File: src/rtl/if_stage_if.sv
// Fetch-stage bus: redirect request, instruction-ROM port and the
// valid/ready handshake towards decode.
// master = fetch stage side, slave = environment (branch unit, ROM, decode).
interface if_stage_if #(
  parameter int IMEM_AW = 6
);
  logic               redirect_valid;
  logic [31:0]        redirect_pc;
  logic [IMEM_AW-1:0] imem_addr;
  logic [31:0]        imem_rdata;
  logic               if_valid;
  logic               if_ready;
  logic [31:0]        if_instr;
  logic [31:0]        if_pc;

  modport master (
    input  redirect_valid, redirect_pc, imem_rdata, if_ready,
    output imem_addr, if_valid, if_instr, if_pc
  );

  modport slave (
    output redirect_valid, redirect_pc, imem_rdata, if_ready,
    input  imem_addr, if_valid, if_instr, if_pc
  );
endinterface

File: src/rtl/if_stage.sv
// Instruction-fetch stage: drives an asynchronous instruction ROM from the
// PC, captures one instruction per step into a valid/ready output register,
// and accepts branch/jump redirects. step_en=0 freezes every register.
// Optional build macro IF_MISALIGN_TRAP_EN: a misaligned redirect sets the
// sticky misalign flag and halts fetching until reset. Without it the low
// two redirect bits are dropped and misalign is constant 0.
module if_stage #(
  parameter logic [31:0] RESET_PC = 32'h0000_0000,
  parameter int          IMEM_AW  = 6
) (
  input  logic        clk,
  input  logic        rstn,
  input  logic        step_en,
  output logic [31:0] fetch_cnt,
  output logic        misalign,
  if_stage_if.master  bus
);

  localparam logic [1:0] BOOT = 2'd0;
  localparam logic [1:0] RUN  = 2'd1;
  localparam logic [1:0] HALT = 2'd2;

  // PC space covers exactly the ROM, so increments and redirects wrap in it.
  localparam logic [31:0] PC_MASK =
    (IMEM_AW >= 30) ? 32'hFFFF_FFFF : ((32'd1 << (IMEM_AW + 2)) - 32'd1);

  logic [1:0]  state_q, state_d;
  logic [31:0] pc_q, pc_d;
  logic        if_valid_q, if_valid_d;
  logic [31:0] if_instr_q, if_instr_d;
  logic [31:0] if_pc_q, if_pc_d;
  logic [31:0] fetch_cnt_q, fetch_cnt_d;
  logic        misalign_q, misalign_d;

  logic        redirect_bad;
  logic [31:0] redirect_tgt;

  assign redirect_tgt = bus.redirect_pc & ~32'h3 & PC_MASK;

`ifdef IF_MISALIGN_TRAP_EN
  assign redirect_bad = (bus.redirect_pc[1:0] != 2'b00);
`else
  assign redirect_bad = 1'b0;
`endif

  // Next-state: boot handshake, then redirect > fetch > stall in RUN.
  always_comb begin
    // NOTE: every variable gets its default first, so no path can infer a latch.
    state_d     = state_q;
    pc_d        = pc_q;
    if_valid_d  = if_valid_q;
    if_instr_d  = if_instr_q;
    if_pc_d     = if_pc_q;
    fetch_cnt_d = fetch_cnt_q;
    misalign_d  = misalign_q;
    if (step_en) begin
      case (state_q)
        BOOT: state_d = RUN;
        RUN: begin
          if (bus.redirect_valid) begin
            if_valid_d = 1'b0;
            if (redirect_bad) begin
              misalign_d = 1'b1;
              state_d    = HALT;
            end else begin
              pc_d = redirect_tgt;
            end
          end else if (!if_valid_q || bus.if_ready) begin
            if_instr_d  = bus.imem_rdata;
            if_pc_d     = pc_q;
            if_valid_d  = 1'b1;
            pc_d        = (pc_q + 32'd4) & PC_MASK;
            fetch_cnt_d = fetch_cnt_q + 32'd1;
          end
        end
        HALT: state_d = HALT;
        default: state_d = BOOT;
      endcase
    end
  end

  // State registers with asynchronous active-low reset.
  always_ff @(posedge clk or negedge rstn) begin
    // NOTE: sequential state uses non-blocking assignments so all flops update together.
    if (!rstn) begin
      state_q     <= BOOT;
      pc_q        <= RESET_PC;
      if_valid_q  <= 1'b0;
      if_instr_q  <= 32'd0;
      if_pc_q     <= 32'd0;
      fetch_cnt_q <= 32'd0;
      misalign_q  <= 1'b0;
    end else begin
      state_q     <= state_d;
      pc_q        <= pc_d;
      if_valid_q  <= if_valid_d;
      if_instr_q  <= if_instr_d;
      if_pc_q     <= if_pc_d;
      fetch_cnt_q <= fetch_cnt_d;
      misalign_q  <= misalign_d;
    end
  end

  assign bus.imem_addr = pc_q[IMEM_AW+1:2];
  assign bus.if_valid  = if_valid_q;
  assign bus.if_instr  = if_instr_q;
  assign bus.if_pc     = if_pc_q;
  assign fetch_cnt     = fetch_cnt_q;
  assign misalign      = misalign_q;

endmodule

File: src/flat_wrapper.sv
// flat-port wrapper written by rule: the top's interface ports become plain ports
module if_stage_flat 
#(
  parameter logic [31:0] RESET_PC = 32'h0000_0000,
  parameter int          IMEM_AW  = 6
)
  (clk, rstn, step_en, fetch_cnt, misalign, bus_redirect_valid, bus_redirect_pc, bus_imem_rdata, bus_if_ready, bus_imem_addr, bus_if_valid, bus_if_instr, bus_if_pc);
  if_stage_if #(.IMEM_AW(IMEM_AW)) bus_i ();
  input  logic clk;
  input  logic rstn;
  input  logic step_en;
  output logic [31:0] fetch_cnt;
  output logic misalign;
  input wire logic [$bits(bus_i.redirect_valid)-1:0] bus_redirect_valid;
  input wire logic [$bits(bus_i.redirect_pc)-1:0] bus_redirect_pc;
  input wire logic [$bits(bus_i.imem_rdata)-1:0] bus_imem_rdata;
  input wire logic [$bits(bus_i.if_ready)-1:0] bus_if_ready;
  output wire logic [$bits(bus_i.imem_addr)-1:0] bus_imem_addr;
  output wire logic [$bits(bus_i.if_valid)-1:0] bus_if_valid;
  output wire logic [$bits(bus_i.if_instr)-1:0] bus_if_instr;
  output wire logic [$bits(bus_i.if_pc)-1:0] bus_if_pc;
  assign bus_i.redirect_valid = bus_redirect_valid;
  assign bus_i.redirect_pc = bus_redirect_pc;
  assign bus_i.imem_rdata = bus_imem_rdata;
  assign bus_i.if_ready = bus_if_ready;
  assign bus_imem_addr = bus_i.imem_addr;
  assign bus_if_valid = bus_i.if_valid;
  assign bus_if_instr = bus_i.if_instr;
  assign bus_if_pc = bus_i.if_pc;
  if_stage #(.RESET_PC(RESET_PC), .IMEM_AW(IMEM_AW)) u_core (.clk(clk), .rstn(rstn), .step_en(step_en), .fetch_cnt(fetch_cnt), .misalign(misalign), .bus(bus_i));
endmodule
File: config.mk
export PLATFORM = ihp-sg13g2
export DESIGN_NAME = if_stage_flat
export DESIGN_NICKNAME = d
export VERILOG_FILES = /design/src/rtl/if_stage_if.sv /design/src/rtl/if_stage.sv /design/src/flat_wrapper.sv
export SDC_FILE = /design/constraint.sdc
export NUM_CORES = 1
export LEC_CHECK = 0
export BUFFER_PORTS_ARGS = -buffer_cell sg13g2_buf_2
export CAP_MARGIN = 10
export CORE_MARGIN = 20
export CORE_UTILIZATION = 52
export DETAILED_ROUTE_END_ITERATION = 10
export PLACE_DENSITY = 0.86
export SYNTH_ARGS = -nofsm -noshare
export SYNTH_HDL_FRONTEND = slang
export SYNTH_SLANG_ARGS = --single-unit
File: constraint.sdc
create_clock -name clk -period 2.9 [get_ports clk]
set_input_delay 0.145 -clock clk [delete_from_list [all_inputs] [get_ports clk]]
set_output_delay 0.145 -clock clk [all_outputs]
set_load 0.01 [all_outputs]
==> results.yml, run 1 <==
power:
  p_leak_nw: 271
  powerDensity_nw_per_um2: 272
  peakVddDrop_mv: 5.10
  finalPower_mw: 2.22
hold_path:
  hold_class: "input port to flip-flop"
layout:
  syn_to_final_growth_pct: 31.3
  nNetsFinal: 526
  final_common_cell: "buf_2"
  mostFrequentLayoutCells: "119 x buf_2, 79 x dfrbpq_1, 36 x mux2_1, 27 x tielo"
  diodes: 0
  postLayoutCoreUtil_pct: 70.5
  final_layout_size_suffix_gt1_share_pct: 30.5
worst_setup_path:
  path_buf_inv: 4
  worst-setup-path-type: "input port to flip-flop"
  worstSetupStartpointType: "input port"
  slowest_stage: "dlygate4sd3_1"
  endpoint_kind: "flip-flop"
  crit_fanout: 8
  cp_cell_sequence: "dlygate4sd3_1, buf_2, nand3b_1, nor3_2, buf_1, buf_1, mux2_1"
  max_stage_delay_ns: 0.35
  path_common_cell: "buf_1"
  path_delay_family: "buffers and inverters"
  crit_arrival_ns: 1.84
  worst_ep_required_time_ns: 3.11
clock_tree:
  cts_max_path_buffers: 2
  clockRootBuffer: "buf_4"
  cts_buffers: 17
  cts_max_level: 4
  path_clk_slew_ns: 0.03
  insertion_delay_ns: 0.33
  clock-sinks: 79
  tritoncts: "built"
floorplan:
  rows: 28
  die_h_um: 149
  initial_utilization_pct: 53.7
  num_io_pins: 173
  die_area_sq_um: 22200
  die_w_um: 149
  fp.coreArea_sq_um: 11500
  tap_cells: 0
job:
  cap_violations: 0
synthesis:
  synth_cell_type_count: 29
  syn_avg_cell_area_sq_um: 22.0
  synth_top_cell_by_area: "dfrbpq_1"
  synthesis.area_sq_um: 6200
  synth_top_area_share_pct: 62.5
  ys_seq_area_share_pct: 62.5
  synth-seq-cells: 79
  synth_cells: 282
  synthTopCellsByArea: "dfrbpq_1 62%, mux2_1 11%, xnor2_1 5.6%"
  yosysWarningCount: 1
sta:
  post-route-period-util_pct: 56.2
  setup_ws_ns: 1.27
  fin_skew_ns: 0.00440
  fanout_violations: 1
  finalSetupViolations: 0
  slew_viol_final: 0
  tightest_slew_ns: 0.350
  timing.slew.headroom_pct: 86.1
  max_freq_mhz: 614
  hold_violations: 0
  rsz0062_at_grt: "false"
  period_minus_slack_ns: 1.63
  fin_setup_tns_ns: 0
grt:
  grt_max_degree: 17
  grt_overflow: 0
  grt_use_total_pct: 8.00
  antenna_found_initial: 0
  grt_pass1_wl_um: 19100
  grt_pass1_vias: 2626
run_status:
  failed_checks: "fanout limit"
  status: "complete, but fails checks"
route:
  wl_metal3_um: 5190
  routed-wl-metal4_um: 216
  via_per_inst: 5.56
  drt_iter0_drc: 144
  post_drt_wl_per_cell_um: 28.8
  drtAntennaViolNets: 0
  vias: 2536
  drt-total-wl_um: 13100
  drt-pass1-iter-count: 4
  route.detailed.drc: 0
  wl_metal2_um: 7720
placement:
  port_buffers: 119
  place_hpwl_um: 10500
  place_ws_ns: 1.29
  gp_congestion: 0.539
synthesized netlist by cell type:
| library cell | n |
|---|---|
| nand4_1 | 8 |
| a21oi_1 | 5 |
| and3_1 | 1 |
| nand3_1 | 12 |
| mux2_1 | 36 |
| nand2_1 | 21 |
| inv_1 | 5 |
| nor3_1 | 5 |
| xor2_1 | 8 |
| or3_1 | 1 |
| nor2b_1 | 2 |
| and4_1 | 4 |
| nand2b_1 | 1 |
| xnor2_1 | 24 |
| buf_1 | 34 |
| nor4_1 | 2 |
| a21o_1 | 2 |
| buf_4 | 1 |
| a22oi_1 | 3 |
| or4_1 | 1 |
| nor3_2 | 1 |
| tielo | 1 |
| nor2_1 | 5 |
| dfrbpq_1 | 79 |
| a221oi_1 | 1 |
| nand3b_1 | 1 |
| o21ai_1 | 13 |
| and2_1 | 3 |
| nor4_2 | 2 |
per-layer routing:
layer,vias to the layer above,GRT usage [%],share of wire [%]
Metal5,-,0,0.099
Metal1,1335,-,-
Metal2,1149,21.7,59
Metal4,4,0.295,1.6
Metal3,48,11.3,39
path summary, 6_finish.rpt:
kind / startpoint / endpoint / slack [ns] / depth (start not counted)
max: step_en / u_core.bus.if_instr[12]$_DFFE_PN0P_ / 1.27 / 7
min: bus_imem_rdata[19] / u_core.bus.if_instr[19]$_DFFE_PN0P_ / 0.01 / 2
max reg2reg: u_core.state_q[0]$_DFFE_PN0P_ / u_core.bus.if_instr[12]$_DFFE_PN0P_ / 1.32 / 5
min reg2reg: u_core.fetch_cnt[31]$_DFFE_PN0P_ / u_core.fetch_cnt[31]$_DFFE_PN0P_ / 0.28 / 1
max in group asynchronous: rstn / u_core.fetch_cnt[29]$_DFFE_PN0P_ / 2.10 / 4
min in group asynchronous: rstn / u_core.bus.if_instr[25]$_DFFE_PN0P_ / 0.05 / 1
cells by family (layout without fill, tap and decap cells):
logic type / after synthesis / after routing / share of synthesized area (%)
flip-flops: 79 / 79 / 62.5
AND/OR/NAND/NOR: 70 / 70 / 10.9
buffers and inverters: 40 / 188 / 4.66
multiplexers: 36 / 36 / 10.5
XOR/XNOR: 32 / 32 / 7.50
AO/OA/AOI/OAI: 24 / 24 / 3.80
other: 1 / 27 / 0.117
flip-flops by register name, summed over array words and instances (netlist names):
| register | flops |
|---|---|
| u_core.bus.if_valid | 1 |
| u_core.bus.if_pc | 6 |
| u_core.state_q | 2 |
| u_core.bus.if_instr | 32 |
| u_core.fetch_cnt | 32 |
| u_core.pc_q | 6 |
through the flow:
step	std cells	cell area [sq um]	hold WS [ns]
after floorplan	308	6380	0.221
after global placement	416	7380	0.265
after detailed placement	416	7380	0.272
after CTS	441	7890	0.000503
after global routing	456	8130	0.000469
final	456	8130	0.0103
worst register-to-register path, stage delays in order, from the launching register on:
cell and delay [ns]:
dfrbpq_1 0.20, nand3b_1 0.22, nor3_2 0.33, buf_1 0.24, buf_1 0.25, mux2_1 0.22
final cells by class:
| type | count | area (sq um) |
|---|---|---|
| tie | 27 | 196 |
| clock buffer | 17 | 392 |
| sequential | 79 | 3870 |
| timing repair buffer | 165 | 1610 |
| fill | 515 | 3400 |
| clock inverter | 1 | 5.44 |
| inverter | 5 | 27.2 |
| multi-input combinational | 162 | 2030 |
power by group:
part	internal [mW]	switching, mW
combinational	0.0343	0.0344
sequential	1.47	0
clock	0.416	0.265
repair_timing:
action / in CTS / in global routing
setup buffers: 0 / 0
hold buffers: 7 / 15
hold endpoints to repair: 7 / 15
resized for setup: 0 / 0
Note: power is estimated with default switching activity, not from simulation.
==> run 2: changes to the inputs <==
--- a/config.mk
+++ b/config.mk
@@ -8,9 +8,9 @@
 export BUFFER_PORTS_ARGS = -buffer_cell sg13g2_buf_2
 export CAP_MARGIN = 10
 export CORE_MARGIN = 20
-export CORE_UTILIZATION = 52
+export CORE_UTILIZATION = 43
 export DETAILED_ROUTE_END_ITERATION = 10
-export PLACE_DENSITY = 0.86
+export PLACE_DENSITY = 0.75
 export SYNTH_ARGS = -nofsm -noshare
 export SYNTH_HDL_FRONTEND = slang
 export SYNTH_SLANG_ARGS = --single-unit
==> constraint.sdc (replaced) <==
create_clock -name clk -period 1.35 [get_ports clk]
set_input_delay 0.0675 -clock clk [delete_from_list [all_inputs] [get_ports clk]]
set_output_delay 0.0675 -clock clk [all_outputs]
set_load 0.01 [all_outputs]
==> run 2 against run 1 <==
Register-to-register slack worse by 1.3 ns. Cell count up 9.6%. Sequential power up 110%. The run still ends with fanout limit unresolved. Routed wire length up 3.2%. Clock skew down 0.0024 ns. Power up 120%. Critical path depth unchanged. Sequential cell count unchanged. Critical path type is now flip-flop to flip-flop. Via count up 5.4%. First-iteration DRC count down 22%. Final area up 6.7%.
==> results.yml, run 2 (same netlist as run 1, synthesis figures left out) <==
run_status:
  status: "complete, but fails checks"
  failed_checks: "fanout limit"
grt:
  antenna_found_initial: 0
  grt_pass1_wl_um: 20600
  grt_overflow: 0
  grt_pass1_vias: 2904
  grt_use_total_pct: 7.21
  grt_max_degree: 17
worst_setup_path:
  slowest_stage: "or4_1"
  r2r_start: "u_core.fetch_cnt[10]$_DFFE_PN0P_"
  crit_arrival_ns: 1.49
  worst_ep_required_time_ns: 1.56
  path_depth: 7
  max_stage_delay_ns: 0.20
  rrSetupSlack_ns: 0.07
  endpoint_kind: "flip-flop"
  cp_cell_sequence: "nand4_1, buf_2, or4_1, nor4_2, buf_2, nand4_1, xnor2_1"
  crit_fanout: 7
  regToRegEndpoint: "u_core.fetch_cnt[29]$_DFFE_PN0P_"
  worstSetupStartpointType: "flip-flop"
  worst-setup-path-type: "flip-flop to flip-flop"
  path_buf_inv: 2
  path_delay_family: "simple AND/OR/NAND/NOR gates"
  reg2reg_depth: 7
layout:
  nFillCells: 677
  diodes: 0
  multi_input_area_sq_um: 2040
  final_common_cell: "buf_2"
  mostFrequentLayoutCells: "125 x buf_2, 77 x dfrbpq_1, 40 x buf_1, 39 x dlygate4sd3_1, 36 x mux2_1"
  regArea_sq_um: 3870
  final_layout_size_suffix_gt1_share_pct: 31.0
  nNetsFinal: 570
  syn_to_final_growth_pct: 40.0
placement:
  gp_congestion: 0.566
  place_ws_ns: -0.0378
  port_buffers: 119
  place_hpwl_um: 10300
floorplan:
  die_h_um: 160
  tap_cells: 0
  fp.coreArea_sq_um: 14000
  die_w_um: 160
  rows: 31
  num_io_pins: 173
  initial_utilization_pct: 44.2
  die_area_sq_um: 25600
route:
  drt-total-wl_um: 13600
  wl_metal3_um: 5740
  wl_metal2_um: 7760
  top_layer_used: "Metal4"
  route.detailed.drc: 0
  drtAntennaViolNets: 0
  vias: 2673
  drt_iter0_drc: 113
  drt-pass1-iter-count: 4
  post_drt_wl_per_cell_um: 27.1
  routed-wl-metal4_um: 63
  via_per_inst: 5.35
sta:
  period_minus_slack_ns: 1.28
  slew_viol_final: 0
  tightest_slew_ns: 0.240
  fanout_violations: 1
  hold-worst-slack_ns: 0.0342
  fin_skew_ns: 0.00200
  hold_violations: 0
  post-route-period-util_pct: 94.8
  max_freq_mhz: 781
  finalSetupViolations: 0
  setup_ws_ns: 0.0698
  fin_setup_tns_ns: 0
  timing.slew.headroom_pct: 90.4
  rsz0062_at_grt: "true"
clock_tree:
  clock-sinks: 79
  tritoncts: "built"
  cts_buffers: 17
  insertion_delay_ns: 0.32
  clockRootBuffer: "buf_4"
  path_clk_slew_ns: 0.03
  cts_max_path_buffers: 2
  cts_max_level: 4
power:
  powerDensity_nw_per_um2: 554
  peakVddDrop_mv: 6.05
  p_leak_nw: 404
hold_path:
  hold_path_end: "u_core.pc_q[3]$_DFFE_PN0P_"
  hold_path_depth: 4
  hold_class: "input port to flip-flop"
  hold_start: "bus_redirect_pc[3]"
job:
  cap_violations: 0
## run 2: what timing repair did
action / 4_1_cts / 5_1_grt
setup endpoints to repair: 4 / 9
hold endpoints to repair: 42 / 0
hold buffers: 39 / 0
gates resized for setup: 0 / 7
setup buffers: 2 / 8
pin swaps: 2 / 4
## run 2: power breakdown
group | internal [mW] | switching, mW | total, mW
registers | 3.15 | 0 | 3.15
clock network | 0.893 | 0.578 | 1.47
logic | 0.103 | 0.0808 | 0.183
## run 2: layout make-up
class / count / share of cell area, %
tie cells: 27 / 2.26
clock inverters: 1 / 0.0627
inverters: 5 / 0.314
clock buffers: 17 / 4.52
repair buffers: 209 / 24.7
multi-input cells: 162 / 23.5
flip-flops and latches: 79 / 44.6
## run 2: worst min-delay path, delay by kind of cell
kind	cells	cell delay, ns
buffers and inverters	1	0.05
AND/OR/NAND/NOR	1	0.09
AO/OA/AOI/OAI	2	0.11
## run 2: per-stage QoR
stage	power (mW)	cell area, sq um	std cells	util [%]
final	4.80	8680	500	62.0
after global routing	4.94	8680	500	62.0
after CTS	4.84	8600	492	61.4
after detailed placement	3.29	7550	433	53.9
after global placement	3.29	7540	432	53.8
after floorplan	3.22	6380	308	-
## run 2: how the worst max path moves through the flow
stage / endpoint / start / slack [ns]
floorplan: u_core.fetch_cnt[29]$_DFFE_PN0P_ / u_core.fetch_cnt[4]$_DFFE_PN0P_ / 0.01
global placement: u_core.fetch_cnt[28]$_DFFE_PN0P_ / u_core.fetch_cnt[13]$_DFFE_PN0P_ / -0.04
detailed placement: u_core.fetch_cnt[28]$_DFFE_PN0P_ / u_core.fetch_cnt[13]$_DFFE_PN0P_ / -0.04
CTS: u_core.fetch_cnt[28]$_DFFE_PN0P_ / u_core.fetch_cnt[18]$_DFFE_PN0P_ / 0.002
global route: u_core.fetch_cnt[28]$_DFFE_PN0P_ / u_core.fetch_cnt[10]$_DFFE_PN0P_ / -0.06
finish: u_core.fetch_cnt[29]$_DFFE_PN0P_ / u_core.fetch_cnt[10]$_DFFE_PN0P_ / 0.07
## run 2: metal layers
| metal | global-route usage, % | vias up |
|---|---|---|
| Metal5 | 0 | - |
| Metal4 | 0 | 0 |
| Metal3 | 11.2 | 21 |
| Metal2 | 18.5 | 1220 |
| Metal1 | - | 1432 |
